$ cat src/rtl/multi_counter_bank_if.sv
// Control and status bundle for multi_counter_bank.
// Snapshot signals exist only when MULTI_COUNTER_BANK_SNAPSHOT_EN is defined.
interface multi_counter_bank_if #(
    parameter int NUM_CH = 4,
    parameter int WIDTH  = 8
);
    logic [NUM_CH-1:0]       en;
    logic [NUM_CH-1:0]       dir;
    logic [NUM_CH-1:0]       clr;
    logic [NUM_CH-1:0]       load;
    logic [NUM_CH*WIDTH-1:0] load_val;
    logic [NUM_CH-1:0]       ovf_clr;
    logic [NUM_CH*WIDTH-1:0] count;
    logic [NUM_CH-1:0]       ovf;
    logic [NUM_CH-1:0]       tick;
`ifdef MULTI_COUNTER_BANK_SNAPSHOT_EN
    logic                    snap_req;
    logic [NUM_CH*WIDTH-1:0] snap_data;
    logic                    snap_valid;

    modport master (
        output en, dir, clr, load, load_val, ovf_clr, snap_req,
        input  count, ovf, tick, snap_data, snap_valid
    );
    modport slave (
        input  en, dir, clr, load, load_val, ovf_clr, snap_req,
        output count, ovf, tick, snap_data, snap_valid
    );
`else
    modport master (
        output en, dir, clr, load, load_val, ovf_clr,
        input  count, ovf, tick
    );
    modport slave (
        input  en, dir, clr, load, load_val, ovf_clr,
        output count, ovf, tick
    );
`endif
endinterface

$ cat src/rtl/multi_counter_bank.sv
// Bank of NUM_CH independent up/down counters with clear/load, wrap or saturate, sticky overflow and tick.
// Optional snapshot capture of all channels: define MULTI_COUNTER_BANK_SNAPSHOT_EN.
module multi_counter_bank #(
    parameter int              NUM_CH   = 4,
    parameter int              WIDTH    = 8,
    parameter longint unsigned STEP     = 1,
    parameter int              SATURATE = 0
) (
    input  logic               clk,
    input  logic               rst_n,
    multi_counter_bank_if.slave bus
);
    localparam logic [WIDTH:0]   L_STEP = (WIDTH+1)'(STEP);
    localparam logic [WIDTH-1:0] L_ONES = '1;
    localparam bit               L_SAT  = (SATURATE != 0);

    // Kept as a plain unpacked array so it can be probed hierarchically.
    logic [WIDTH-1:0]        cnt_q      [NUM_CH];
    logic [WIDTH-1:0]        w_cnt_next [NUM_CH];
    logic [NUM_CH-1:0]       w_evt;
    logic [NUM_CH*WIDTH-1:0] w_count;
    logic [NUM_CH-1:0]       r_ovf;
    logic [NUM_CH-1:0]       r_tick;

    genvar gi;
    generate
        for (gi = 0; gi < NUM_CH; gi++) begin : g_ch
            logic [WIDTH:0]   w_sum;
            logic [WIDTH:0]   w_dif;
            logic [WIDTH-1:0] w_ld;
            logic [WIDTH-1:0] w_up;
            logic [WIDTH-1:0] w_dn;

            // Extra MSB holds carry (up) or borrow (down); either is an overflow event.
            assign w_sum = {1'b0, cnt_q[gi]} + L_STEP;
            assign w_dif = {1'b0, cnt_q[gi]} - L_STEP;
            assign w_ld  = bus.load_val[gi*WIDTH +: WIDTH];
            assign w_up  = (w_sum[WIDTH] && L_SAT) ? L_ONES : w_sum[WIDTH-1:0];
            assign w_dn  = (w_dif[WIDTH] && L_SAT) ? '0     : w_dif[WIDTH-1:0];

            assign w_evt[gi] = !bus.clr[gi] && !bus.load[gi] && bus.en[gi] &&
                               (bus.dir[gi] ? w_sum[WIDTH] : w_dif[WIDTH]);

            assign w_cnt_next[gi] = bus.clr[gi]  ? '0   :
                                    bus.load[gi] ? w_ld :
                                    bus.en[gi]   ? (bus.dir[gi] ? w_up : w_dn) :
                                                   cnt_q[gi];

            assign w_count[gi*WIDTH +: WIDTH] = cnt_q[gi];
        end
    endgenerate

    always_ff @(posedge clk or negedge rst_n) begin
        if (!rst_n) begin
            for (int i = 0; i < NUM_CH; i++) begin
                cnt_q[i] <= '0;
            end
            r_ovf  <= '0;
            r_tick <= '0;
        end else begin
            for (int i = 0; i < NUM_CH; i++) begin
                cnt_q[i] <= w_cnt_next[i];
            end
            // A new event overrides a simultaneous flag clear.
            r_ovf  <= w_evt | (r_ovf & ~bus.ovf_clr);
            r_tick <= w_evt;
        end
    end

    assign bus.count = w_count;
    assign bus.ovf   = r_ovf;
    assign bus.tick  = r_tick;

`ifdef MULTI_COUNTER_BANK_SNAPSHOT_EN
    logic [NUM_CH*WIDTH-1:0] w_count_next;
    logic [NUM_CH*WIDTH-1:0] r_snap_data;
    logic                    r_snap_valid;

    generate
        for (gi = 0; gi < NUM_CH; gi++) begin : g_snap
            assign w_count_next[gi*WIDTH +: WIDTH] = w_cnt_next[gi];
        end
    endgenerate

    // Capture the post-update values so the snapshot matches count after the same edge.
    always_ff @(posedge clk or negedge rst_n) begin
        if (!rst_n) begin
            r_snap_data  <= '0;
            r_snap_valid <= 1'b0;
        end else begin
            if (bus.snap_req) begin
                r_snap_data <= w_count_next;
            end
            r_snap_valid <= bus.snap_req;
        end
    end

    assign bus.snap_data  = r_snap_data;
    assign bus.snap_valid = r_snap_valid;
`endif

endmodule

$ cat src/flat_wrapper.sv
// flat-port wrapper written by rule: the top's interface ports become plain ports
module multi_counter_bank_flat 
#(
    parameter int              NUM_CH   = 4,
    parameter int              WIDTH    = 8,
    parameter longint unsigned STEP     = 1,
    parameter int              SATURATE = 0
)
  (clk, rst_n, bus_en, bus_dir, bus_clr, bus_load, bus_load_val, bus_ovf_clr, bus_count, bus_ovf, bus_tick);
  multi_counter_bank_if #(.NUM_CH(NUM_CH), .WIDTH(WIDTH)) bus_i ();
  input  logic clk;
  input  logic rst_n;
  input wire logic [$bits(bus_i.en)-1:0] bus_en;
  input wire logic [$bits(bus_i.dir)-1:0] bus_dir;
  input wire logic [$bits(bus_i.clr)-1:0] bus_clr;
  input wire logic [$bits(bus_i.load)-1:0] bus_load;
  input wire logic [$bits(bus_i.load_val)-1:0] bus_load_val;
  input wire logic [$bits(bus_i.ovf_clr)-1:0] bus_ovf_clr;
  output wire logic [$bits(bus_i.count)-1:0] bus_count;
  output wire logic [$bits(bus_i.ovf)-1:0] bus_ovf;
  output wire logic [$bits(bus_i.tick)-1:0] bus_tick;
  assign bus_i.en = bus_en;
  assign bus_i.dir = bus_dir;
  assign bus_i.clr = bus_clr;
  assign bus_i.load = bus_load;
  assign bus_i.load_val = bus_load_val;
  assign bus_i.ovf_clr = bus_ovf_clr;
  assign bus_count = bus_i.count;
  assign bus_ovf = bus_i.ovf;
  assign bus_tick = bus_i.tick;
  multi_counter_bank #(.NUM_CH(NUM_CH), .WIDTH(WIDTH), .STEP(STEP), .SATURATE(SATURATE)) u_core (.clk(clk), .rst_n(rst_n), .bus(bus_i));
endmodule
$ cat config.mk
export PLATFORM = ihp-sg13g2
export DESIGN_NAME = multi_counter_bank_flat
export DESIGN_NICKNAME = d
export VERILOG_FILES = /design/src/rtl/multi_counter_bank_if.sv /design/src/rtl/multi_counter_bank.sv /design/src/flat_wrapper.sv
export SDC_FILE = /design/constraint.sdc
export NUM_CORES = 1
export LEC_CHECK = 0
export ABC_CLOCK_PERIOD_IN_PS = 2400
export BUFFER_PORTS_ARGS = -buffer_cell sg13g2_buf_2
export CAP_MARGIN = 20
export CORE_AREA = 17 17 148 151
export DETAILED_ROUTE_END_ITERATION = 10
export DIE_AREA = 0 0 165 168
export PLACE_DENSITY_LB_ADDON = 0.25
export SETUP_SLACK_MARGIN = 0.5
export SLEW_MARGIN = 10
export SYNTH_ARGS = -nofsm -noshare
export SYNTH_HDL_FRONTEND = slang
export SYNTH_SLANG_ARGS = --single-unit
$ cat constraint.sdc
create_clock -name clk -period 2.4 [get_ports clk]
set_input_delay 0.48 -clock clk [delete_from_list [all_inputs] [get_ports clk]]
set_output_delay 0.48 -clock clk [all_outputs]
set_load 0.01 [all_outputs]
$ cat ihp-sg13g2_excerpts/config.mk
# From ihp-sg13g2/config.mk (excerpt)
# A value set with ?= is a default, which the design's own settings replace.
export DONT_USE_CELLS += \
sg13g2_lgcp_1 \
sg13g2_sighold \
sg13g2_slgcp_1 \
sg13g2_dfrbp_2
export IO_PLACER_V ?= Metal2
export IO_PLACER_H ?= Metal3
export MIN_ROUTING_LAYER    ?= Metal2
export MAX_ROUTING_LAYER    ?= Metal5
$ cat ihp-sg13g2_excerpts/tech.lef
# From ihp-sg13g2/lef/sg13g2_tech.lef (excerpt)
LAYER Metal1
  TYPE ROUTING ;
  DIRECTION HORIZONTAL ;
  PITCH 0.42 ;
  WIDTH 0.16 ;
END Metal1
LAYER Metal2
  TYPE ROUTING ;
  DIRECTION VERTICAL ;
  PITCH 0.48 ;
  WIDTH 0.20 ;
END Metal2
LAYER Metal3
  TYPE ROUTING ;
  DIRECTION HORIZONTAL ;
  PITCH 0.42 ;
  WIDTH 0.20 ;
END Metal3
LAYER Metal4
  TYPE ROUTING ;
  DIRECTION VERTICAL ;
  PITCH 0.48 ;
  WIDTH 0.20 ;
END Metal4
LAYER Metal5
  TYPE ROUTING ;
  DIRECTION HORIZONTAL ;
  PITCH 0.42 ;
  WIDTH 0.20 ;
END Metal5
# From ihp-sg13g2/lef/sg13g2_stdcell.lef (excerpt)
SITE CoreSite
  CLASS CORE ;
  SIZE 0.48 BY 3.78 ;
END CoreSite
$ cat ihp-sg13g2_excerpts/setRC.tcl
# From ihp-sg13g2/setRC.tcl (excerpt)
# kohm/um and pF/um, for estimates until the routed wires are extracted.
set_layer_rc -layer Metal2 -resistance 2.53519E-03 -capacitance 1.69121E-04
set_layer_rc -layer Metal3 -resistance 1.54329E-03 -capacitance 1.82832E-04
set_layer_rc -layer Metal4 -resistance 6.31424E-04 -capacitance 1.66454E-04
set_layer_rc -layer Metal5 -resistance 6.84051E-04 -capacitance 8.57431E-05
set_wire_rc -signal -resistance 2.07259E-03 -capacitance 1.73072E-04
set_wire_rc -clock -resistance 2.48603E-03 -capacitance 1.44812E-04
$ cat ihp-sg13g2_excerpts/cells.lib
/* An excerpt, not the whole library; the values are those that the flow read. It holds, for a
   selection of cell families, the type with the most instances after synthesis of run 1. Some cells
   of the worst setup path after synthesis of run 1 are included. Some of that path's arcs have
   their delay table, in full. Further tables are examples, with their first few index points only.
   Everything else is left out. */
/* ihp-sg13g2/lib/sg13g2_stdcell_typ_1p20V_25C.lib */
library (sg13g2_stdcell_typ_1p20V_25C) {
  delay_model : table_lookup;
  capacitive_load_unit (1,pf);
  leakage_power_unit : "1pW";
  time_unit : "1ns";
  voltage_unit : "1V";
  nom_temperature : 25;
  nom_voltage : 1.2;
  operating_conditions (sg13g2_stdcell_typ_1p20V_25C) {
    process : 1;
    temperature : 25;
    voltage : 1.2;
  }
  lu_table_template (TIMING_DELAY_7x7ds1) {
    variable_1 : input_net_transition;
    variable_2 : total_output_net_capacitance;
  }
  power_lut_template (passive_POWER_7x1ds1) {
    variable_1 : input_transition_time;
  }
  cell (sg13g2_and4_2) {
    area : 16.3296;
    pin (X) {
      direction : "output";
      function : "(A*B*C*D)";
      timing () {
        related_pin : "D";
        timing_sense : positive_unate;
        timing_type : combinational;
        cell_rise (TIMING_DELAY_7x7ds1) {
          index_1 ("0.0186, 0.0966, 0.174, 0.3294, 0.6408, 1.263, 2.5074");
          index_2 ("0.001, 0.0468, 0.078, 0.1296, 0.216, 0.36, 0.6");
          values ( \
            "0.16799, 0.266941, 0.314442, 0.387928, 0.509749, 0.708489, 1.0411", \
            "0.1966, 0.295924, 0.343739, 0.417784, 0.538429, 0.738523, 1.07079", \
            "0.218312, 0.318436, 0.366087, 0.440165, 0.56105, 0.760889, 1.09361", \
            "0.252832, 0.35552, 0.403629, 0.478143, 0.599036, 0.798832, 1.13134", \
            "0.306838, 0.415002, 0.4644, 0.538597, 0.659594, 0.859599, 1.19227", \
            "0.383453, 0.502926, 0.553567, 0.629666, 0.751062, 0.950741, 1.28347", \
            "0.485595, 0.62629, 0.683185, 0.76286, 0.88849, 1.08699, 1.41888" \
          );
        }
      }
    }
    pin (A) {
      direction : "input";
      capacitance : 0.00237367;
      rise_capacitance : 0.00236495;
      fall_capacitance : 0.0023824;
    }
    pin (B) {
      direction : "input";
      capacitance : 0.00249258;
      rise_capacitance : 0.00253172;
      fall_capacitance : 0.00245345;
    }
    pin (C) {
      direction : "input";
      capacitance : 0.00249039;
      rise_capacitance : 0.00253879;
      fall_capacitance : 0.00244199;
    }
    pin (D) {
      direction : "input";
      capacitance : 0.0024971;
      rise_capacitance : 0.00255491;
      fall_capacitance : 0.00243929;
    }
  }
  cell (sg13g2_buf_2) {
    area : 9.072;
    pin (X) {
      direction : "output";
      function : "A";
      timing () {
        related_pin : "A";
        timing_sense : positive_unate;
        timing_type : combinational;
        cell_rise (TIMING_DELAY_7x7ds1) {
          index_1 ("0.0186, 0.0966, 0.174, 0.3294, 0.6408, 1.263, 2.5074");
          index_2 ("0.001, 0.0468, 0.078, 0.1296, 0.216, 0.36, 0.6");
          values ( \
            "0.0560683, 0.126202, 0.169967, 0.241918, 0.362315, 0.562233, 0.895548", \
            "0.0935084, 0.164723, 0.20844, 0.280341, 0.400506, 0.601202, 0.934418", \
            "0.117733, 0.190429, 0.234213, 0.306203, 0.42641, 0.626761, 0.960431", \
            "0.152792, 0.229717, 0.272788, 0.344359, 0.46425, 0.664215, 0.997503", \
            "0.200937, 0.287749, 0.330368, 0.401223, 0.520785, 0.719891, 1.05289", \
            "0.26609, 0.368462, 0.411913, 0.48229, 0.601108, 0.800279, 1.13212", \
            "0.354724, 0.48041, 0.528316, 0.600564, 0.719995, 0.917843, 1.24889" \
          );
        }
      }
    }
    pin (A) {
      direction : "input";
      capacitance : 0.00261926;
      rise_capacitance : 0.002663;
      fall_capacitance : 0.00257552;
    }
  }
  cell (sg13g2_dfrbpq_1) {
    area : 48.9888;
    cell_leakage_power : 510.516;
    pin (Q) {
      direction : "output";
      function : "IQ";
    }
    pin (CLK) {
      direction : "input";
      capacitance : 0.00276968;
      rise_capacitance : 0.00296935;
      fall_capacitance : 0.00253673;
      internal_power () {
        rise_power (passive_POWER_7x1ds1) {
          index_1 ("0.0186, 0.0966, 0.174");
          values ( \
            "0.0110468, 0.0106605, 0.0106869" \
          );
        }
      }
    }
    pin (D) {
      direction : "input";
      capacitance : 0.00141962;
      rise_capacitance : 0.00140953;
      fall_capacitance : 0.00142972;
    }
    pin (RESET_B) {
      direction : "input";
      capacitance : 0.00508666;
      rise_capacitance : 0.00509659;
      fall_capacitance : 0.00507838;
    }
    ff (IQ,IQN) {
      clear : "RESET_B'";
      clocked_on : "CLK";
      next_state : "D";
    }
  }
  cell (sg13g2_nor2_1) {
    area : 7.2576;
    cell_leakage_power : 82.9235;
    pin (Y) {
      direction : "output";
      function : "!(A+B)";
    }
    pin (A) {
      direction : "input";
      capacitance : 0.00304068;
      rise_capacitance : 0.00301218;
      fall_capacitance : 0.00306918;
    }
    pin (B) {
      direction : "input";
      capacitance : 0.00291906;
      rise_capacitance : 0.00299277;
      fall_capacitance : 0.00284534;
    }
  }
  cell (sg13g2_o21ai_1) {
    area : 9.072;
    cell_leakage_power : 126.64;
    pin (Y) {
      direction : "output";
      function : "!((A1+A2)*B1)";
    }
    pin (A1) {
      direction : "input";
      capacitance : 0.00337155;
      rise_capacitance : 0.00346418;
      fall_capacitance : 0.00327892;
    }
    pin (A2) {
      direction : "input";
      capacitance : 0.0033406;
      rise_capacitance : 0.00352754;
      fall_capacitance : 0.00315366;
    }
    pin (B1) {
      direction : "input";
      capacitance : 0.00320963;
      rise_capacitance : 0.00329962;
      fall_capacitance : 0.00311964;
    }
  }
}
== Yosys cells after proc, flatten, opt, wreduce, memory -nomap -nowiden ==
Cells that the tools add are included.
W data, S select, Z words.

* Add/subtract/negate cells: 8
* Multiplexer cells: 20
* Bitwise logic cells: 3
* Reductions and logical operators: 24

{| class="wikitable"
|+ Operators by type and width
! operator !! count
|-
| $mux W8 || 16
|-
| $add A8 B1 Y9 const B || 4
|-
| $sub A8 B1 Y9 const B || 4
|-
| $logic_and A1 B1 Y1 || 12
|-
| $reduce_bool A3 Y1 || 4
|-
| $logic_not A1 Y1 || 8
|-
| $and A4 B4 Y4 || 1
|-
| $mux W1 || 4
|-
| $not A4 Y4 || 1
|-
| $or A4 B4 Y4 || 1
|}

* Register bits: 40
* Input bits: 54
* Word-level logic and storage cells: 61

== Logic depth before layout (Yosys ltp) ==
Gate-level depths: netlist of run 1.

* Depth in word-level cells: 5
* Mapped depth: 6
* Mapped depth without buffers: 4

== Worst setup path after synthesis of run 1 ==
No wires, ideal clock.

* Path type: input to register
* Start point: input port bus_dir[2]
* End point: register u_core.cnt_q, in the netlist u_core.bus.count[22]
* Arrival: 1.098 ns
* Required time: 2.265 ns
* Path slack: 1.168 ns
* Stages: 5
* Cell sequence: and4_2 > buf_2 > nand4_1 > and3_1 > nor4_2

* Longest elaborated chain between the ends: 4

{| class="wikitable"
|+ Ends and longest elaborated chain
! item !! line !! source
|-
| from (decl) || flat_wrapper.sv:14 || <nowiki>input wire logic [$bits(bus_i.dir)-1:0] bus_dir;</nowiki>
|-
| $mux W8 (2 in series) || multi_counter_bank.sv:46 || <nowiki>bus.en[gi] ? (bus.dir[gi] ? w_up : w_dn) :</nowiki>
|-
| $mux W8 || multi_counter_bank.sv:45 || <nowiki>bus.load[gi] ? w_ld :</nowiki>
|-
| $mux W8 || multi_counter_bank.sv:44 || <nowiki>assign w_cnt_next[gi] = bus.clr[gi] ? '0 :</nowiki>
|-
| to (signal, indexed assignment) || multi_counter_bank.sv:62 || <nowiki>cnt_q[i] <= w_cnt_next[i];</nowiki>
|-
| to (decl) || multi_counter_bank.sv:18 || <nowiki>logic [WIDTH-1:0] cnt_q [NUM_CH];</nowiki>
|}

Every way passes these cells. The select of a mux whose other input is x is not followed.
A chain may end at the register's enable or synchronous reset.

== Worst setup path after layout of run 1 ==
* Start point: register u_core.cnt_q, in the netlist u_core.bus.count[27]
* End point: output port bus_count[27]

{| class="wikitable"
|+ RTL lines
! item !! line !! source
|-
| to (decl) || flat_wrapper.sv:19 || <nowiki>output wire logic [$bits(bus_i.count)-1:0] bus_count;</nowiki>
|}

No word-level cell between the ends.

== The excerpt's cells in the synthesized netlist of run 1 ==
{| class="wikitable"
|+ Instances and area
! cell !! count !! total area (um2)
|-
| dfrbpq_1 || 40 || 1,959.6
|-
| nor2_1 || 29 || 210.5
|-
| o21ai_1 || 25 || 226.8
|-
| and4_2 || 1 || 16.3
|-
| buf_2 || 1 || 9.1
|-
| types not in the excerpt (26) || 229 || 2,456.1
|-
| total || 325 || 4,878.3
|}

== Worst setup path after synthesis of run 1, arc by arc ==
No wires, ideal clock.

* Path type: input to register
* Input arrival: 0.4800 ns

{| class="wikitable"
|+ Arc by arc
! cell !! arc !! edges !! input transition (ns) !! load capacitance (pF) !! cell delay (ns)
|-
| and4_2 || D->X || rise->rise || 0.0000 || 0.0027 || 0.1648
|-
| buf_2 || A->X || rise->rise || 0.0428 || 0.0189 || 0.0953
|-
| nand4_1 || C->Y || rise->fall || 0.0506 || 0.0055 || 0.1256
|-
| and3_1 || B->X || fall->fall || 0.1093 || 0.0057 || 0.1189
|-
| nor4_2 || B->Y || fall->rise || 0.0319 || 0.0014 || 0.1132
|}

* Arrival: 1.0978 ns
* Required time: 2.2653 ns
* Path slack: 1.1675 ns

==> results by group, run 1 <==
Synthesis
  • Number of synthesized register bits: 40
  • Top cell type's share of synthesized area: 40.2%
  • Synth cell types: 31
  • Syn Inst Count: 325
  • Top cells by area, synth: dfrbpq_1 40%, o21ai_1 4.6%, a21oi_1 4.5%
  • Dominant cell by count in the synthesized netlist: dfrbpq_1
  • Syn_area_per_cell: 15.0 um2
  • Commonest cells in the netlist: 40 x dfrbpq_1, 29 x nor2_1, 25 x o21ai_1
  • Register area share after synthesis: 40.2%
  • Yosys top cell by area: dfrbpq_1
  • Mapped cell area: 0.00488 mm2
  • Most used DFF post-synth: dfrbpq_1
  • Syn_nets: 379
  • Synth Warn #: 1

Drt
  • Residual DRC: 0
  • Initial drt markers: 199
  • WL/cell: 25.7 um
  • Drt pass-1 iters: 4
  • Vias: 2625
  • Routed WL: 11200 um
  • Routed vias/inst: 6.02
  • Routed Antenna Nets: 0

Clocking
  • Worst-path clk slew: 0.04 ns
  • CTS H-tree depth: 3
  • Post-CTS sizing: 0
  • CTS root buf: buf_4
  • Num CTS Buffers: 9
  • Clk buf depth: 2
  • Post-CTS setup buffer count: 0
  • Clock sinks: 40
  • CTS tree: done
  • Hold_buf cts: 0
  • Worst-Skew Late Latency: 0.23 ns

STA
  • Worst-Margin Slew: 0.272 ns
  • Slew Viols, Final: 0
  • Worst clock skew: 0.00564 ns
  • Slew HR: 89.2%
  • RSZ-0062 raised after global routing: false
  • Minimum clock period: 1.22 ns
  • Max-fanout violation count: 0
  • Final Cycle Share: 50.7%
  • Final WS setup: 1.18 ns
  • Highest achievable clock rate: 0.822 GHz
  • Final hold violation count: 0
  • Fin Setup TNS: 0 ns
  • Final setup violation count: 0

Floorplan
  • Core Area: 0.0168 mm2
  • Initial Util: 29.1%
  • Total die area: 0.0277 mm2
  • Num ports: 94
  • Die Y-Extent: 168 um
  • Tap cells: 0
  • Die width: 165 um
  • FP Rows: 34

Global route
  • Largest net degree at the start of global routing: 9
  • Vias in the first global route: 2778
  • Total gr overflow: 0
  • Antenna violations before repair: 0
  • First-pass GRT wire length: 18100 um
  • Total global-route track usage: 5.66%

Finish
  • N_diodes: 0
  • Area Overhead vs Synth: 20.6%
  • Share of cells above drive strength 1: 25.0%
  • Layout Nets: 492

Worst hold path
  • Worst Hold Class: register to register

Placed design
  • Placement Setup Slack: 1.04 ns
  • Post-DP HPWL: 8970 um
  • RD Place Congestion: 0.502
  • I/O Buffers: 93

Setup path
  • Data required, critical path: 1.92 ns
  • Worst EP arrival: 0.74 ns
  • Crit path buf inv count: 2
  • Critical-path cell list: buf_1 > buf_2
  • Setup crit start kind: register
  • Crit Path Class: register to output pin
  • CP Capture Type: output pin
  • CP max FO: 6
  • Peak per-stage delay on the critical path: 0.23 ns
  • CP top delay family: buffers and inverters
  • CP max stage cell: dfrbpq_1

Flow run
  • MaxCap Viol Count: 0

Pwr
  • Max VDD drop: 2.27 mV
  • Leak pwr: 704 nW
  • Pwr Density: 259 mW/mm2

Run status
  • Outcome: finished, final reports clean
[through the flow]
stage / hold WS [ns] / instance area (um2) / power [mW] / instances / utilization (%)
2_1_floorplan: 0.292 / 4880 / 1.13 / 325 / -
3_3_place_gp: 0.283 / 5750 / 1.24 / 427 / 34.3
3_5_place_dp: 0.282 / 5750 / 1.25 / 427 / 34.3
4_1_cts: 0.297 / 5880 / 1.54 / 436 / 35.1
5_1_grt: 0.317 / 5880 / 1.61 / 436 / 35.1
6_report: 0.298 / 5880 / 1.53 / 436 / 35.1
[cell type report]
| type | instances | area [um2] |
|---|---|---|
| Inverter | 21 | 114 |
| Clock buffer | 9 | 131 |
| Timing Repair Buffer | 115 | 1000 |
| Multi-Input combinational cell | 251 | 2680 |
| Fill cell | 1114 | 10900 |
| Sequential cell | 40 | 1960 |
[report_power, final]
part           switching, mW  total [mW]  internal [mW]
combinational          0.124       0.243          0.118
clock                  0.155       0.293          0.138
sequential            0.0402       0.991          0.951
[cells in the final DEF, fill, tap and decap left out, types with 12 or more instances in the layout]
cell type,n
buf_2,93
a22oi_1,16
buf_1,22
dfrbpq_1,40
a21oi_1,24
inv_1,21
nor2_1,29
nand2b_1,12
and4_1,13
nand2_1,16
o21ai_1,25
nand3_1,13
[registers in the layout (all words and copies together) (netlist names)]
| signal | count |
|---|---|
| u_core.bus.count | 32 |
| u_core.bus.ovf | 4 |
| u_core.bus.tick | 4 |
[worst paths after layout]
check,start,end,slack [ns],depth (start not counted)
worst max-delay path,u_core.bus.count[27],bus_count[27],1.18,2
worst min-delay path,u_core.bus.ovf[0],u_core.bus.ovf[0],0.30,2
worst max register to register,u_core.bus.count[0],u_core.bus.count[6],1.26,5
worst min register to register,u_core.bus.ovf[0],u_core.bus.ovf[0],0.30,2
max in group asynchronous,rst_n,u_core.bus.count[21],1.37,3
min in group asynchronous,rst_n,u_core.bus.count[12],0.48,1
[worst min-delay path, stage by stage, from the launching register on]
cell and delay [ns]:
dfrbpq_1 0.18, nand2b_1 0.05, o21ai_1 0.04
[cell families after synthesis]
family | synth area share, %
AO/OA/AOI/OAI | 14.5
XOR/XNOR | 6.25
multiplexers | 1.86
AND/OR/NAND/NOR | 32.2
flip-flops | 40.2
buffers and inverters | 4.98
[layer usage]
layer,routed length [um],vias to the layer above,track usage (%)
Metal1,-,1425,-
Metal5,0,-,0
Metal2,5780,1189,13.7
Metal4,59,0,0
Metal3,5370,11,9.33
Power figures use the tool's default switching activity.
==> inputs of run 2 (changes only) <==
--- a/config.mk
+++ b/config.mk
@@ -5,7 +5,7 @@
 export SDC_FILE = /design/constraint.sdc
 export NUM_CORES = 1
 export LEC_CHECK = 0
-export ABC_CLOCK_PERIOD_IN_PS = 2400
+export ABC_CLOCK_PERIOD_IN_PS = 1100
 export BUFFER_PORTS_ARGS = -buffer_cell sg13g2_buf_2
 export CAP_MARGIN = 20
 export CORE_AREA = 17 17 148 151
==> constraint.sdc (replaced) <==
create_clock -name clk -period 1.1 [get_ports clk]
set_input_delay 0.22 -clock clk [delete_from_list [all_inputs] [get_ports clk]]
set_output_delay 0.22 -clock clk [all_outputs]
set_load 0.01 [all_outputs]
==> run 2 against run 1 <==
Net effect:
- total power is 150% higher
- final cell count increased by 21%
- critical path depth increased by 3
- largest cell class unchanged
- sequential cell count stayed put
- count of clock-buffer cells in the layout is 6 higher
==> results by group, run 2 (synthesis gave the netlist of run 1 again) <==
Run status
  • Outcome: finished, final reports clean

Pwr
  • Gate power share: 23.0%
  • Max VDD drop: 5.45 mV
  • Leak pwr: 638 nW
  • Total Power: 3.80 mW
  • Clock Power Share: 19.4%
  • Pwr Density: 511 mW/mm2
  • Internal: 2.98 mW
  • Reg power frac: 57.6%
  • Switching share of power: 21.6%
  • Sw Pwr: 820 uW

Finish
  • Layout Nets: 577
  • Max reg flops: 32
  • Most frequent cells in the layout: 83 x buf_2, 77 x buf_1, 44 x buf_8
  • Final Instance Area: 0.00743 mm2
  • Share of cells above drive strength 1: 38.1%
  • Final core utilization: 44.3%
  • Seq. cell area: 0.00202 mm2
  • Area Overhead vs Synth: 52.4%
  • Filler Cell Count: 1055
  • Commonest non-fill, non-tap cell in the layout: buf_2
  • N_diodes: 0
  • Multi-input gate area: 0.00278 mm2

STA
  • Minimum clock period: 0.966 ns
  • RSZ-0062 raised after global routing: true
  • Final Cycle Share: 87.9%
  • Fin Setup TNS: 0 ns
  • Highest achievable clock rate: 1.03 GHz
  • Worst clock skew: 0.0111 ns
  • Slew HR: 90.0%
  • Worst-Margin Slew: 0.252 ns
  • Max-fanout violation count: 0
  • Final WS setup: 0.134 ns
  • Final hold violation count: 0
  • Slew Viols, Final: 0
  • Final setup violation count: 0

Setup path
  • Crit Path Class: register to register
  • CP max FO: 6
  • CP Capture Type: register
  • CP top delay family: simple AND/OR/NAND/NOR gates
  • Peak per-stage delay on the critical path: 0.21 ns
  • R2R setup slack: 0.13 ns
  • Critical-path cell list: nor4_2 > buf_2 > a22oi_1 > o21ai_1 > and4_1
  • Worst EP arrival: 1.08 ns
  • FF-to-FF Start: u_core.bus.count[24]
  • Crit path buf inv count: 1
  • Setup crit start kind: register
  • Capture point of the worst reg-to-reg path: u_core.bus.count[30]
  • Data required, critical path: 1.22 ns
  • Cells on worst reg2reg path: 5
  • CP max stage cell: dfrbpq_2

Worst hold path
  • Worst Hold Class: input port to register
  • Min-delay src: bus_ovf_clr[1]
  • Worst Hold Path EP: u_core.bus.ovf[1]
  • Worst hold stages: 2

Floorplan
  • Num ports: 94
  • Die width: 165 um
  • Core Area: 0.0168 mm2
  • Total die area: 0.0277 mm2
  • FP Rows: 34
  • Initial Util: 29.1%
  • Die Y-Extent: 168 um
  • Tap cells: 0

Drt
  • WL/cell: 24.2 um
  • Vias: 2987
  • Routed vias/inst: 5.67
  • Initial drt markers: 138
  • Routed WL: 12700 um
  • WL Metal4: 136 um
  • Residual DRC: 0
  • Wire length on Metal3: 5580 um
  • Drt pass-1 iters: 4
  • Wire length on Metal2: 7020 um
  • Routed Antenna Nets: 0

Clocking
  • Clock sinks: 40
  • Worst-path clk slew: 0.05 ns
  • Clk buf depth: 2
  • Num CTS Buffers: 9
  • Worst-Skew Late Latency: 0.24 ns
  • CTS H-tree depth: 3
  • CTS tree: done
  • CTS root buf: buf_4

Global route
  • Total global-route track usage: 6.09%
  • Largest net degree at the start of global routing: 9
  • Total gr overflow: 0
  • First-pass GRT wire length: 19600 um
  • Vias in the first global route: 3127
  • Antenna violations before repair: 0

Placed design
  • I/O Buffers: 93
  • Post-DP HPWL: 9100 um
  • RD Place Congestion: 0.511
  • Placed Area: 0.00593 mm2
  • Placement Setup Slack: 0.0317 ns

Flow run
  • MaxCap Viol Count: 0
run 2: cell count changes in the layout (fill, tap and decap cells not counted), moves of 10 or more:
cell | before | now
buf_1 | 22 | 77
dfrbpq_2 | 0 | 32
dfrbpq_1 | 40 | 8
buf_8 | 0 | 44
a21oi_1 | 24 | 13
a21oi_2 | 0 | 11
buf_2 | 93 | 83
run 2: repair_timing:
item / CTS / global route
resized for setup: 75 / 32
pin swaps: 30 / 22
gates cloned: 0 / 0
hold buffers: 0 / 0
setup endpoints to repair: 80 / 80
setup buffers: 51 / 22
run 2: worst max path at each step:
stage / start / to / slack, ns / cells past startpoint
after global routing: u_core.bus.count[24] / u_core.bus.count[29] / 0.06 / 5
final: u_core.bus.count[24] / u_core.bus.count[30] / 0.13 / 5
after global placement: bus_dir[1] / u_core.bus.count[11] / 0.04 / 6
after CTS: u_core.bus.count[1] / u_core.bus.count[4] / 0.16 / 4
after detailed placement: bus_dir[1] / u_core.bus.count[11] / 0.03 / 6
after floorplan: u_core.bus.count[17] / u_core.bus.count[22] / 0.13 / 4
run 2: through the flow:
step                      instances  hold WS (ns)
after floorplan                 325         0.273
after global placement          439         0.281
after detailed placement        439         0.289
after CTS                       505         0.101
after global routing            527        0.0828
final                           527         0.117
run 2: per-layer routing:
layer / global-route usage, % / share of wire, % / up-vias
Metal1: - / - / 1600
Metal2: 14.9 / 55 / 1357
Metal3: 9.96 / 44 / 30
Metal4: 0 / 1.1 / 0
Metal5: 0 / 0 / -
run 2: power groups by stage:
stage,registers (mW),clock network (mW),logic (mW)
after floorplan,2.20,0,0.311
after global placement,2.20,0,0.550
after detailed placement,2.20,0,0.557
after CTS,2.18,0.768,0.770
after global routing,2.20,0.839,0.949
final,2.19,0.736,0.875
run 2: cell type report:
class / instances / share of cell area (%)
Timing Repair Buffer: 200 / 31.4
Multi-Input combinational cell: 251 / 37.3
Clock buffer: 15 / 2.34
Inverter: 21 / 1.76
Sequential cell: 40 / 27.1
==> inputs of run 3 (changes only) <==
--- a/config.mk
+++ b/config.mk
@@ -8,10 +8,10 @@
 export ABC_CLOCK_PERIOD_IN_PS = 1100
 export BUFFER_PORTS_ARGS = -buffer_cell sg13g2_buf_2
 export CAP_MARGIN = 20
-export CORE_AREA = 17 17 148 151
+export CORE_AREA = 17 17 158 161
 export DETAILED_ROUTE_END_ITERATION = 10
-export DIE_AREA = 0 0 165 168
-export PLACE_DENSITY_LB_ADDON = 0.25
+export DIE_AREA = 0 0 175 178
+export PLACE_DENSITY = 0.51
 export SETUP_SLACK_MARGIN = 0.5
 export SLEW_MARGIN = 10
 export SYNTH_ARGS = -nofsm -noshare
==> run 3 against run 2 <==
Net effect:
- global-route usage decreased by 0.44 points
- worst hold slack improved by 0.061 ns
- sequential cell count unchanged
- cell area shrank 1.1%
- first-iteration DRC count is 13% lower
- clock skew shrank 0.0091 ns
- critical path depth up 2
- register-to-register slack lost 0.02 ns
- sequential power about the same
- worst setup slack worse by 0.017 ns
- die area grew 12%
- largest cell class unchanged
- largest power group unchanged
==> results by group, run 3 (synthesis gave the netlist of run 1 again) <==
Run status
  • Outcome: finished, final reports clean

Setup path
  • Most frequent cell on the critical path: buf_1
  • Data required, critical path: 1.16 ns
  • Cells on worst reg2reg path: 7
  • CP max stage cell: dfrbpq_2
  • Peak per-stage delay on the critical path: 0.21 ns
  • CP Capture Type: register
  • Worst EP arrival: 1.04 ns
  • Crit Path Class: register to register
  • FF-to-FF Start: u_core.bus.count[0]
  • Critical-path cell list: buf_1 > nor4_2 > buf_1 > nand4_1 > buf_1 > a21oi_2 > nor4_2
  • R2R setup slack: 0.12 ns
  • Capture point of the worst reg-to-reg path: u_core.bus.count[6]
  • CP max FO: 6
  • CP startpoint: u_core.bus.count[0]
  • CP endpoint: u_core.bus.count[6]
  • Setup crit start kind: register

Finish
  • Layout Nets: 563
  • Max reg flops: 32
  • Final core utilization: 37.4%
  • Area Overhead vs Synth: 50.7%
  • Most frequent cells in the layout: 88 x buf_2, 61 x buf_1, 50 x buf_8
  • Share of cells above drive strength 1: 39.3%
  • N_diodes: 0
  • Filler Cell Count: 1311
  • Post-Layout Cell Count: 512
  • Commonest non-fill, non-tap cell in the layout: buf_2
  • Final Instance Area: 0.00735 mm2

STA
  • Final hold violation count: 0
  • Fin Setup TNS: 0 ns
  • Worst clock skew: 0.00195 ns
  • Slew Viols, Final: 0
  • Final WS setup: 0.117 ns
  • Final setup violation count: 0
  • Slew HR: 92.1%
  • Hold WS: 0.179 ns
  • Max-fanout violation count: 0
  • Minimum clock period: 0.983 ns
  • Final Cycle Share: 89.4%
  • RSZ-0062 raised after global routing: true
  • Worst-Margin Slew: 0.197 ns
  • Highest achievable clock rate: 1.02 GHz

Pwr
  • Internal: 3.25 mW
  • Gate power share: 20.3%
  • Reg power frac: 53.5%
  • Total Power: 4.12 mW
  • Pwr Density: 560 mW/mm2
  • Max VDD drop: 10.1 mV
  • Switching share of power: 21.1%
  • Sw Pwr: 867 uW
  • Leak pwr: 818 nW
  • Clock Power Share: 26.2%

Worst hold path
  • Worst Hold Class: input port to register

Placed design
  • I/O Buffers: 93
  • Placement Setup Slack: -0.00249 ns
  • RD Place Congestion: 0.505
  • DP Cell Count: 431
  • Placed Area: 0.00588 mm2
  • Post-DP HPWL: 9500 um

Global route
  • Total gr overflow: 0
  • Largest net degree at the start of global routing: 9
  • First-pass GRT wire length: 20200 um
  • Total global-route track usage: 5.66%
  • Vias in the first global route: 3044
  • Antenna violations before repair: 0

Clocking
  • Worst-Skew Late Latency: 0.17 ns
  • Worst-path clk slew: 0.03 ns
  • Clock sinks: 40
  • CTS root buf: buf_8
  • Clk buf depth: 2
  • Num CTS Buffers: 9
  • CTS H-tree depth: 3
  • CTS tree: done

Drt
  • Routed Antenna Nets: 0
  • Vias: 2964
  • Top layer in use: Metal4
  • Wire length on Metal2: 7600 um
  • WL Metal4: 177 um
  • Routed vias/inst: 5.79
  • Drt pass-1 iters: 4
  • Residual DRC: 0
  • WL/cell: 26.0 um
  • Wire length on Metal3: 5560 um
  • Initial drt markers: 120
  • Routed WL: 13300 um

Floorplan
  • FP Rows: 37
  • Core Area: 0.0197 mm2
  • Num ports: 94
  • Die width: 175 um
  • Total die area: 0.0312 mm2
  • Initial Util: 24.8%
  • Die Y-Extent: 178 um
  • Tap cells: 0

Flow run
  • MaxCap Viol Count: 0
-- run 3: critical path, delay by kind of cell (launching register included) --
| family | cells | cell delay, ns |
|---|---|---|
| DFF | 1 | 0.21 |
| buffers and inverters | 3 | 0.31 |
| AOI/OAI and AO/OA | 1 | 0.07 |
| and+or+nand+nor | 3 | 0.28 |
-- run 3: repair_timing --
action,in CTS,in global routing
pin swaps,33,23
hold buffers,0,0
setup endpoints to repair,96,80
resized for setup,82,24
setup buffers,45,22
-- run 3: cell type report --
type	count	area (um2)	share of cell area, %
Timing Repair Buffer	186	2190	29.7
Inverter	21	131	1.78
Multi-Input combinational cell	251	2770	37.6
Clock buffer	14	249	3.38
Sequential cell	40	2020	27.5
-- run 3: routing by layer --
layer / global-route usage [%] / up-vias
Metal4: 0 / 0
Metal3: 8.79 / 44
Metal2: 14.6 / 1344
Metal1: - / 1576
Metal5: 0 / -
-- run 3: power groups by stage --
stage	sequential (mW)	combinational, mW	clock, mW
CTS	2.20	0.758	1.10
finish	2.20	0.836	1.08
detailed placement	2.21	0.553	0
global placement	2.20	0.545	0
floorplan	2.20	0.311	0
global route	2.21	0.909	1.18
-- run 3: how the worst min path moves through the flow --
stage                     slack, ns  cells after the start             endpoint               from
after floorplan                0.27                      1  u_core.bus.count[0]         bus_clr[0]
after global placement         0.28                      2    u_core.bus.ovf[0]  u_core.bus.ovf[0]
after detailed placement       0.29                      2    u_core.bus.ovf[1]  u_core.bus.ovf[1]
after CTS                      0.16                      2    u_core.bus.ovf[1]     bus_ovf_clr[1]
after global routing           0.16                      2    u_core.bus.ovf[1]     bus_ovf_clr[1]
final                          0.18                      2    u_core.bus.ovf[1]     bus_ovf_clr[1]
